**src/rtl/stream_scrambler_par.sv**
```systemverilog
`default_nettype none
// ============================================================================
//  Module   : stream_scrambler_par
//  Brief    : Parallel additive scrambler, DW keystream bits per accepted beat
//             from a two-tap Fibonacci LFSR. Optional zero-seed guard selected
//             by macro SCR_LOCKUP_GUARD_EN.
//  Revision : 1.0 - initial release
// ============================================================================
module stream_scrambler_par #(
    parameter int DW     = 3,
    parameter int LFSR_W = 33,
    parameter int TAP_M  = 20,
    parameter int TAP_S  = 13
) (
    input  logic              clk,
    input  logic              rst_n,
    input  logic              load,
    input  logic [LFSR_W-1:0] seed,
    input  logic              mode,
    input  logic              scr_en,
    input  logic              s_valid,
    output logic              s_ready,
    input  logic [DW-1:0]     s_data,
    output logic              m_valid,
    input  logic              m_ready,
    output logic [DW-1:0]     m_data,
    output logic              locked_up,
    output logic              busy
);

    typedef enum logic [0:0] {
        IDLE = 1'b0,
        RUN  = 1'b1
    } state_t;

    state_t            r_state;
    state_t            w_state_nxt;
    logic [LFSR_W-1:0] r_lfsr;
    logic [LFSR_W-1:0] w_lfsr_adv;
    logic [LFSR_W-1:0] w_seed_eff;
    logic              r_mode;
    logic              r_m_valid;
    logic [DW-1:0]     r_m_data;
    logic [DW-1:0]     w_ks;
    logic              w_fb;
    logic              w_accept;

    always_ff @(posedge clk or negedge rst_n) begin
        if (!rst_n) begin
            r_state <= IDLE;
        end else begin
            r_state <= w_state_nxt;
        end
    end

    always_comb begin
        w_state_nxt = r_state;
        case (r_state)
            IDLE:    if (load) w_state_nxt = RUN;
            RUN:     w_state_nxt = RUN;
            default: w_state_nxt = IDLE;
        endcase
    end

    assign busy     = (r_state == RUN);
    assign s_ready  = (r_state == RUN) && !load && (!r_m_valid || m_ready);
    assign w_accept = s_valid && s_ready;
    assign m_valid  = r_m_valid;
    assign m_data   = r_m_data;

`ifdef SCR_LOCKUP_GUARD_EN
    logic w_zero_seed;
    logic r_locked_up;

    assign w_zero_seed = load && (seed == '0);
    assign w_seed_eff  = w_zero_seed ? {LFSR_W{1'b1}} : seed;
    assign locked_up   = r_locked_up;

    always_ff @(posedge clk or negedge rst_n) begin
        if (!rst_n) begin
            r_locked_up <= 1'b0;
        end else begin
            r_locked_up <= w_zero_seed;
        end
    end
`else
    assign w_seed_eff = seed;
    assign locked_up  = 1'b0;
`endif

    // Unroll DW serial steps; keystream bit i is the feedback of step i.
    always_comb begin
        w_lfsr_adv = r_lfsr;
        w_ks       = '0;
        w_fb       = 1'b0;
        for (int i = 0; i < DW; i++) begin
            w_fb       = w_lfsr_adv[LFSR_W-1] ^
                         (r_mode ? w_lfsr_adv[TAP_S-1] : w_lfsr_adv[TAP_M-1]);
            w_ks[i]    = w_fb;
            w_lfsr_adv = {w_lfsr_adv[LFSR_W-2:0], w_fb};
        end
    end

    always_ff @(posedge clk or negedge rst_n) begin
        if (!rst_n) begin
            r_lfsr <= '0;
            r_mode <= 1'b0;
        end else if (load) begin
            r_lfsr <= w_seed_eff;
            r_mode <= mode;
        end else if (w_accept) begin
            r_lfsr <= w_lfsr_adv;
        end
    end

    // Output register: a pending beat survives load since accept is blocked.
    always_ff @(posedge clk or negedge rst_n) begin
        if (!rst_n) begin
            r_m_valid <= 1'b0;
            r_m_data  <= '0;
        end else if (w_accept) begin
            r_m_valid <= 1'b1;
            r_m_data  <= scr_en ? (s_data ^ w_ks) : s_data;
        end else if (m_ready) begin
            r_m_valid <= 1'b0;
        end
    end

endmodule
`default_nettype wire

```
**config.mk**
```make
export PLATFORM = ihp-sg13g2
export DESIGN_NAME = stream_scrambler_par
export DESIGN_NICKNAME = d
export VERILOG_FILES = /design/src/rtl/stream_scrambler_par.sv
export SDC_FILE = /design/constraint.sdc
export NUM_CORES = 1
export LEC_CHECK = 0
export ABC_AREA = 1
export BUFFER_PORTS_ARGS = -buffer_cell sg13g2_buf_2
export CELL_PAD_IN_SITES_DETAIL_PLACEMENT = 0
export CELL_PAD_IN_SITES_GLOBAL_PLACEMENT = 1
export CORE_AREA = 35 35 123 126
export CTS_CLUSTER_SIZE = 6
export DETAILED_ROUTE_END_ITERATION = 12
export DIE_AREA = 0 0 158 161
export GPL_ROUTABILITY_DRIVEN = 0
export PLACE_DENSITY_LB_ADDON = 0.1
export SLEW_MARGIN = 10
export SYNTH_ARGS = -nofsm -noshare
export SYNTH_HDL_FRONTEND = slang
export SYNTH_SLANG_ARGS = --single-unit
```
**constraint.sdc**
```tcl
create_clock -name clk -period 3.3 [get_ports clk]
set_clock_uncertainty 0.1 [all_clocks]
set_input_delay 0 -clock clk [delete_from_list [all_inputs] [get_ports clk]]
set_output_delay 0 -clock clk [all_outputs]
set_load 0.005 [all_outputs]
```
# Word level (Yosys, flattened, before mapping)
# Index checks and enable logic that the tools add are counted.
# totals
ff_bits,39
inputBits,43
output_inout_bits,7
wordCells,28
# op_classes
n_mux,10
n_bitwise,5
n_reduce_logical,8
# ops
op,count
$mux 33,2
$mux 1,6
$reduce_bool 2->1,2
$logic_and 1x1->1,3
$mux 3,1
$xor 1x1->1,3
$xor 3x3->3,1
$logic_not 1->1,2
$pmux 1 s2,1
$logic_or 1x1->1,1
$not 1->1,1

# Logic depth before layout (Yosys ltp)
# Gate-level depths: netlist of run 1.
# logic_depth
depth_word,6
mapped_depth,9
depth_no_buf,9

# Worst setup path after synthesis of run 1
# No wires, ideal clock.
# synth_path
kind,register -> register
startpoint,register r_state (netlist: busy)
endpoint,register r_lfsr[10]
setup_time_ps,122
arrival_time_ps,932
required_time_ps,3078
slack_ps,2146
path_stages_with_launch,7
path_buffers,1
synth_period_minus_slack_ps,1154
path_cell_list,dfrbpq_1 inv_1 nor4_2 nor2_2 inv_2 buf_2 o21ai_1
# synth_via
elab_chain_len,4
# synth_rtl
element,line_no,rtl
"start, declared",36,state_t r_state;
"start signal, assigned",52,r_state <= w_state_nxt;
$logic_and 1x1->1 (2 in series),66,assign s_ready = (r_state == RUN) && !load && (!r_m_valid || m_ready);
$logic_and 1x1->1,67,assign w_accept = s_valid && s_ready;
$reduce_bool 2->1 (no line),-,
"end signal, assigned",109,r_lfsr <= w_seed_eff;
"end signal, assigned",112,r_lfsr <= w_lfsr_adv;
"end, declared",38,logic [LFSR_W-1:0] r_lfsr;
# No other way between the ends.
# A chain may end at the register's enable or synchronous reset.

# Worst setup path after layout of run 1
# layout_path
startpoint,register r_mode
endpoint,register r_m_data[2] (netlist: m_data[2])
# layout_via
elab_chain_len,4
# layout_rtl
element,line_no,rtl
"start, declared",41,logic r_mode;
"start signal, assigned",110,r_mode <= mode;
$mux 1,98,(r_mode ? w_lfsr_adv[TAP_S-1] : w_lfsr_adv[TAP_M-1]);
$xor 1x1->1,97,w_fb = w_lfsr_adv[LFSR_W-1] ^
$xor 3x3->3,123,r_m_data <= scr_en ? (s_data ^ w_ks) : s_data;
$mux 3,123,
"end signal, assigned",123,
"end, declared",43,logic [DW-1:0] r_m_data;
# No other way between the ends.

==> metrics, run 1 <==
status complete, no violations; Detail Placement HPWL roughly 6200 um; minimum clock period 1744 ps; Reg power frac 0.670; Core Rows 23; final net count roughly 370; Logic pwr share 0.142; Pins Over Slew Limit 0; Mapped Area 3299 um2; post-synthesis net count 254; # diodes 0; clock root buffer buf_4; Num CTS Buffers 9; R2R cell count 11; GR Util All Layers 0.04165; RSZ-0062 raised after global routing false; Final Total Pwr ~1.1 mW; Tcrit/Tclk final 0.5284; Post-Syn Instances 211; Arrival @ worst endpoint 1750 ps; Worst Hold Class in2reg; Slew @ Worst Pin 216.5 ps; Psw 0.1939 mW; Setup crit start kind flip-flop; P&R area growth vs syn 43.89%; clock tree sinks 39; WHS Path Cells 4; cell repeated most along the worst path nand2_1; final wirelength 7898 um; Clock Latency Late Sink 220 ps; Max Fclk 573.5 MHz; Post-Layout Cell Count 329; core area 7637 um2; largest family of logic cells by synthesized area compound AO/OA/AOI/OAI gates; overall die height approximately 160 um; Sw Ratio 0.1798; syn_area_per_cell 15.63 um2; Util after Layout 0.6215; FILL cells 410; placed cell count 270; TAP cells 0; reg-to-reg slack, setup around 1600 ps; largest net degree at the start of global routing 9; area share of xor/xnor cells in the synthesized design 0; Internal around 0.9 mW; post-place setup slack 1851 ps; max-fanout violation count 0; slowest stage delay, CP 400 ps; final-report hold violation count 0; Residual DRC 0; global route overflow 0; setup_tns 0 ps; simple-gate area share of the yosys netlist 0.1480; via count of the first global-routing pass 1820; Port Buffers 48; post-route setup slack 1556 ps; Die X between 150 and 200 um; drt first-iter violations 80; Initial DRT Pass Iterations 4; final instance area approximately 4700 um2; Die ar. 25440 um2; yosys warns 1; antenna violations before repair 0; I/O pin count 50; Crit-path slowest cell dlygate4sd3_1; CTS max path bufs 2; setup violators final 0; share of cells above drive strength 1 0.1824; Slew HR 0.9137; CP endpoint kind flip-flop; Initial Utilization 0.4319; TritonCTS clock tree done; Seq cells post-synth 39; Clk network pwr share 0.188; Multi-input gate area 1090 um2; compound-cell area share of the yosys netlist 0.1824; peak supply drop 0.003200 V; Register Area 1911 um2; Req. time, crit path 3310 ps; Cell variety after synth 16; register area share after synthesis 0.5794; first-pass GRT wire length 11680 um; leak pwr 214.1 nW; Max-Cap Viols 0; Post-CTS Setup Inserts 0; Crit Path Class reg2reg; detailed-route via count 1753; area of placed instances 3810 um2; ANT nets after route 0; mux cell area share after synthesis 0; clk slew on worst S/H paths 40 ps; Hold Slack 16.69 ps; critical path, cell by cell inv_1, nand2_1, nand2_1, nand2_1, nand2_1, nand2_1, nand2_1, dlygate4sd3_1, nand3_1, dlygate4sd3_1, nand2_1; crit-path max FO 4; Power Dens Cells 227.3 nW/um2; vias per inst 5.328; H-tree depth 3; DR WL/cell about 24 um
synthesized netlist by cell type:
cell      count  share of area
a21oi_1       3         0.0083
inv_2         1         0.0022
nor3_1        1         0.0028
o21ai_1      31          0.085
nand3_1      12          0.033
nor2b_1       1         0.0028
nand2b_1      1         0.0028
inv_1        38          0.063
buf_1         8          0.018
a22oi_1      27          0.089
tielo         1         0.0022
nor4_2        1         0.0066
nor2_2        1         0.0033
dfrbpq_1     39           0.58
buf_2         2         0.0055
nand2_1      44          0.097
worst paths after layout:
path	startpoint	end
min in group asynchronous	rst_n	r_lfsr[18]
worst max register to register	r_mode	m_data[2]
worst min register to register	m_data[0]	m_data[0]
worst min-delay path	load	r_lfsr[2]
max in group asynchronous	rst_n	r_lfsr[8]
worst max-delay path	r_mode	m_data[2]
cells in the final DEF (no fill, tap or decap), types with 3 or more instances in the layout:
cell / instances
nand2_1: 44
dfrbpq_1: 39
dlygate4sd3_1: 49
nand3_1: 12
buf_1: 21
o21ai_1: 31
a22oi_1: 27
inv_1: 39
buf_4: 9
a21oi_1: 3
buf_2: 48
power groups by stage:
stage	sequential (mW)	combinational, mW	clock (mW)
2_1_floorplan	0.722	0.0634	0
3_3_place_gp	0.729	0.114	0
3_5_place_dp	0.729	0.115	0
4_1_cts	0.723	0.154	0.209
5_1_grt	0.727	0.170	0.229
6_report	0.723	0.153	0.203
flip-flops by register name, indices dropped and copies added, names as in the netlist:
signal and flops:
r_lfsr 33, m_data 3, busy 1, m_valid 1
r_mode 1
cells by family after synthesis:
kind of cell           count (synthesis)
AO/OA/AOI/OAI                         61
AND/OR/NAND/NOR                       61
buffers and inverters                 49
flip-flops                            39
other                                  1
layer usage:
layer	track usage	routed length, um	share of wire
Metal5	0	0	0
Metal3	0.06678	3459	0.44
Metal2	0.1031	4365	0.55
Metal4	0	73	0.0092
worst max-delay path, delay by kind of cell, from the launching register on:
| family | cells | cell delay, ps |
|---|---|---|
| buffers and inverters | 3 | 850 |
| DFF | 1 | 210 |
| and+or+nand+nor | 8 | 480 |
final cells by class:
| cell class | count | area share |
|---|---|---|
| inverters | 39 | 0.04511 |
| clock inverters | 1 | 0.001147 |
| flip-flops and latches | 39 | 0.4025 |
| clock buffers | 9 | 0.02752 |
| tie cells | 1 | 0.001529 |
| multi-input cells | 122 | 0.2297 |
| repair buffers | 118 | 0.2924 |
repair_timing:
action / in CTS / in global routing
resized for setup: 0 / 0
hold buffers: 49 / 0
hold endpoints to repair: 40 / 0
Note: power is estimated with default switching activity, not from simulation.
==> inputs of run 2 (changes only) <==
Settings changed: CORE_AREA 35 35 123 126 to 35 35 131 134, DIE_AREA 0 0 158 161 to 0 0 166 169.
Clock period 3.3 ns to 1.4 ns, I/O delays scaled along.
==> metrics, run 2 (synthesis gave the netlist of run 1 again) <==
Port Buffers 48; Worst Hold Class in2reg; I/O pin count 50; first-pass GRT wire length roughly 13000 um; H-tree depth 3; status complete, no violations; Initial DRT Pass Iterations 4; Metal4 Wirelength 50 um; final instance area 4705 um2; GR Util All Layers 0.04090; reg-to-reg slack, setup just under 90 ps; core area 9027 um2; via count of the first global-routing pass 1906; Crit Path Class reg2reg; Max Fclk between 700 and 800 MHz; Worst setup endpoint m_data[2]; Reg-to-Reg Start r_mode; drt first-iter violations 52; Metal2 WL 4229 um; Initial Utilization 0.3654; leak pwr 298.4 nW; ANT nets after route 0; share of cells above drive strength 1 0.2117; crit-path max FO 4; setup_tns 0 ps; Worst setup startpoint r_mode; Slew @ Worst Pin 258.7 ps; area of placed instances 3857 um2; antenna violations before repair 0; peak supply drop between 0.005 and 0.006 V; final net count 370; Slew HR 0.8968; hold path start load; CP endpoint kind flip-flop; CTS max path bufs 2; Clock Latency Late Sink ~220 ps; max-fanout violation count 0; TritonCTS clock tree done; most common cell after layout, fill and taps aside buf_2; end of the worst register-to-register path m_data[2]; final wirelength approximately 8300 um; Setup crit start kind flip-flop; RSZ-0062 raised after global routing false; setup violators final 0; global route overflow 0; Max-Cap Viols 0; final-report hold violation count 0; Post-CTS Setup Inserts 0; Residual DRC 0; Core Rows 25; clock root buffer buf_4; minimum clock period 1310 ps; Die X 166 um; clock tree sinks 39; register bank with the most flops r_lfsr; vias per inst roughly 5.3; largest net degree at the start of global routing 9; max reg flops 33; R2R cell count 10; # diodes 0; P&R area growth vs syn 42.63%; Detail Placement HPWL 6303 um; TAP cells 0; clk slew on worst S/H paths 40 ps; detailed-route via count 1716; Metal3 WL roughly 4000 um; Num CTS Buffers 9; Tcrit/Tclk final 0.9361; Power Dens Cells about 540 nW/um2; DR WL/cell 25.46 um; Pins Over Slew Limit 0; Die ar. roughly 28000 um2; Req. time, crit path 1410 ps; commonest non-fill, non-tap cells in the layout buf_2, dlygate4sd3_1, nand2_1, dfrbpq_1, inv_1; Arrival @ worst endpoint 1320 ps; overall die height between 150 and 200 um; FILL cells 529
==> run 2: cell count changes in the layout (fill, tap and decap cells not counted) <==
cell	previous run	this run
inv_2	1	2
nand2_1	44	42
dlygate4sd3_1	49	43
inv_1	39	38
buf_2	48	53
buf_1	21	18
nand2_2	0	2
buf_8	0	1
==> run 2: through the flow <==
| step | power [mW] | util | hold WS, ps | setup slack (ps) | std cells |
|---|---|---|---|---|---|
| floorplan | 1.851 | - | -2.992 | 246.3 | 211 |
| global placement | 1.996 | 0.4273 | 69.71 | 245.4 | 273 |
| detailed placement | 1.998 | 0.4273 | 82.74 | 226.0 | 273 |
| CTS | 2.565 | 0.5202 | 10.49 | 55.94 | 326 |
| global route | 2.662 | 0.5212 | 24.42 | 26.64 | 326 |
| finish | 2.545 | 0.5212 | 19.59 | 89.53 | 326 |
==> run 2: area by class of cell <==
type	instances	area, um2	share of cell area
sequential	39	1911	0.4061
inverter	39	215.9	0.04589
tie	1	7.258	0.001543
clock inverter	1	5.443	0.001157
timing repair buffer	115	1337	0.2842
multi-input combinational	122	1098	0.2333
clock buffer	9	130.6	0.02777
==> run 2: what timing repair did <==
| action | CTS | global route |
|---|---|---|
| hold endpoints to repair | 42 | 0 |
| hold buffers | 43 | 0 |
| setup endpoints to repair | 0 | 2 |
| gates resized for setup | 0 | 3 |
==> run 2: worst min-delay path by stage <==
stage | slack (ps) | cells past startpoint | endpoint
2_1_floorplan | -3 | 0 | busy
3_3_place_gp | 70 | 3 | r_mode
3_5_place_dp | 80 | 3 | r_mode
4_1_cts | 10 | 5 | m_data[0]
5_1_grt | 20 | 5 | m_data[0]
6_report | 20 | 5 | m_data[0]
==> run 2: worst max-delay path, stage by stage (launching register included) <==
cell and delay, ps:
dfrbpq_1 220, inv_2 60, nand2_1 50, nand2_1 50, nand2_1 40, nand2_1 110
nand2_1 60, nand2_1 40, dlygate4sd3_1 370, nand3_1 40, nand2_1 50
==> run 2: power breakdown <==
group	switching (mW)	internal (mW)
clock network	0.247	0.238
logic	0.165	0.192
registers	0.0524	1.65
==> run 2: per-layer routing <==
metal	global-route usage	up-vias	part of all wire
Metal5	0	-	0.00096
Metal4	0	2	0.0060
Metal3	0.06991	14	0.48
Metal2	0.09660	741	0.51
Metal1	-	959	-
==> inputs of run 3 (changes only) <==
Settings changed: CORE_AREA 35 35 131 134 to 35 35 126 129, DIE_AREA 0 0 166 169 to 0 0 161 164.
Clock period 1.4 ns to 1.35 ns, I/O delays scaled along.
==> metrics, run 3 (synthesis gave the netlist of run 1 again) <==
TAP cells 0; Post-Layout Cell Count 324; H-tree depth 3; Setup crit start kind primary input; Detail Placement HPWL 6319 um; ANT nets after route 0; Tcrit/Tclk final 0.9202; Util after Layout 0.5653; overall die height ~160 um; Post-CTS Setup Inserts 0; Initial DRT Pass Iterations 4; max-fanout violation count 0; Initial Utilization 0.4008; RSZ-0062 raised after global routing false; detailed-route via count roughly 1700; share of cells above drive strength 1 0.1944; first-pass GRT wire length 12210 um; clock root buffer buf_4; TritonCTS clock tree done; largest net degree at the start of global routing 9; Residual DRC 0; status complete, no violations; Req. time, crit path 1350 ps; cell repeated most along the worst path buf_1; Metal4 Wirelength approximately 73 um; setup_tns 0 ps; DR WL/cell 25.09 um; vias per inst 5.389; global route overflow 0; CP endpoint kind flip-flop; Metal3 WL 3693 um; I/O pin count 50; commonest non-fill, non-tap cells in the layout buf_2, nand2_1, dlygate4sd3_1, inv_1, dfrbpq_1; max reg flops 33; Slew HR 0.9137; via count of the first global-routing pass 1883; critical path, cell by cell dlygate4sd3_1, buf_2, nor4_2, buf_1, buf_1, a22oi_1, o21ai_1; final net count about 370; register bank with the most flops r_lfsr; CP top delay family buffers and inverters; leak pwr 252.5 nW; Pins Over Slew Limit 0; core area 8230 um2; GR Util All Layers 0.04272; P&R area growth vs syn 41.03%; Port Buffers 48; Metal2 WL approximately 4400 um; Crit-path slowest cell dlygate4sd3_1; most common cell after layout, fill and taps aside buf_2; Crit Path Class in2reg; final-report hold violation count 0; Num CTS Buffers 9; Max Fclk 805.0 MHz; Core Rows 24; CTS max path bufs 2; antenna violations before repair 0; Final Total Pwr 2.629 mW; Max-Cap Viols 0; Slew @ Worst Pin 216.5 ps; crit-path max FO 8; final wirelength a little over 8000 um; Worst Path Buf+Inv 4; Die X 161 um; # diodes 0; Power Dens Cells 565.0 nW/um2; placed cell count 272; Worst Hold Class in2reg; minimum clock period 1242 ps; clk slew on worst S/H paths approximately 40 ps; Arrival @ worst endpoint 1240 ps; peak supply drop 0.003793 V; drt first-iter violations 71; clock tree sinks 39; setup violators final 0; Clock Latency Late Sink roughly 230 ps; slowest stage delay, CP 360 ps; Die ar. 26400 um2
[run 3: cell types whose count changed in the layout (fill, tap and decap cells not counted), sizes merged]
cell,change
dlygate4sd3,-1
buf,-1
[run 3: tightest hold or removal path, cell delays in order]
cell,delay [ps]
buf_2,60
inv_1,40
nor4_2,50
buf_1,140
nand3_1,70
nand2_1,40
[run 3: area by class of cell]
class / count / area, um2
Clock buffer: 9 / 130.6
Clock inverter: 1 / 5.443
Fill cell: 475 / 3578
Inverter: 39 / 214.1
Multi-Input combinational cell: 122 / 1090
Sequential cell: 39 / 1911
Tie cell: 1 / 7.258
Timing Repair Buffer: 113 / 1294
[run 3: worst paths after layout]
path                       startpoint    endpoint  slack [ps]  depth (start not counted)
min                           s_valid   m_data[1]         110                          6
min reg2reg                 m_data[1]   m_data[1]         200                          2
max                              load   r_lfsr[9]         110                          7
min in group asynchronous       rst_n  r_lfsr[31]         280                          2
max in group asynchronous       rst_n  r_lfsr[25]         580                          3
max reg2reg                      busy   r_lfsr[9]         120                          6
[run 3: report_power, final]
| group | switching (mW) | internal [mW] |
|---|---|---|
| clock | 0.260 | 0.246 |
| sequential | 0.0543 | 1.71 |
| combinational | 0.169 | 0.187 |
[run 3: per-stage QoR]
step	hold WS, ps	setup WS, ps	cell area, um2
after floorplan	-2.992	196.3	3299
after global placement	84.98	181.0	3830
after detailed placement	88.55	147.4	3830
after CTS	94.38	128.3	4652
after global routing	113.4	24.45	4652
final	106.0	107.8	4652
[run 3: metal layers]
layer	part of all wire	global-route usage	up-vias
Metal4	0.0090	0	0
Metal5	0	0	-
Metal3	0.45	0.06904	19
Metal2	0.54	0.1060	774
Metal1	-	-	953
[run 3: timing repair]
action | in CTS | in global routing
endpoints found under the hold margin | 39 | 0
resized for setup | 0 | 0
hold buffers | 42 | 0
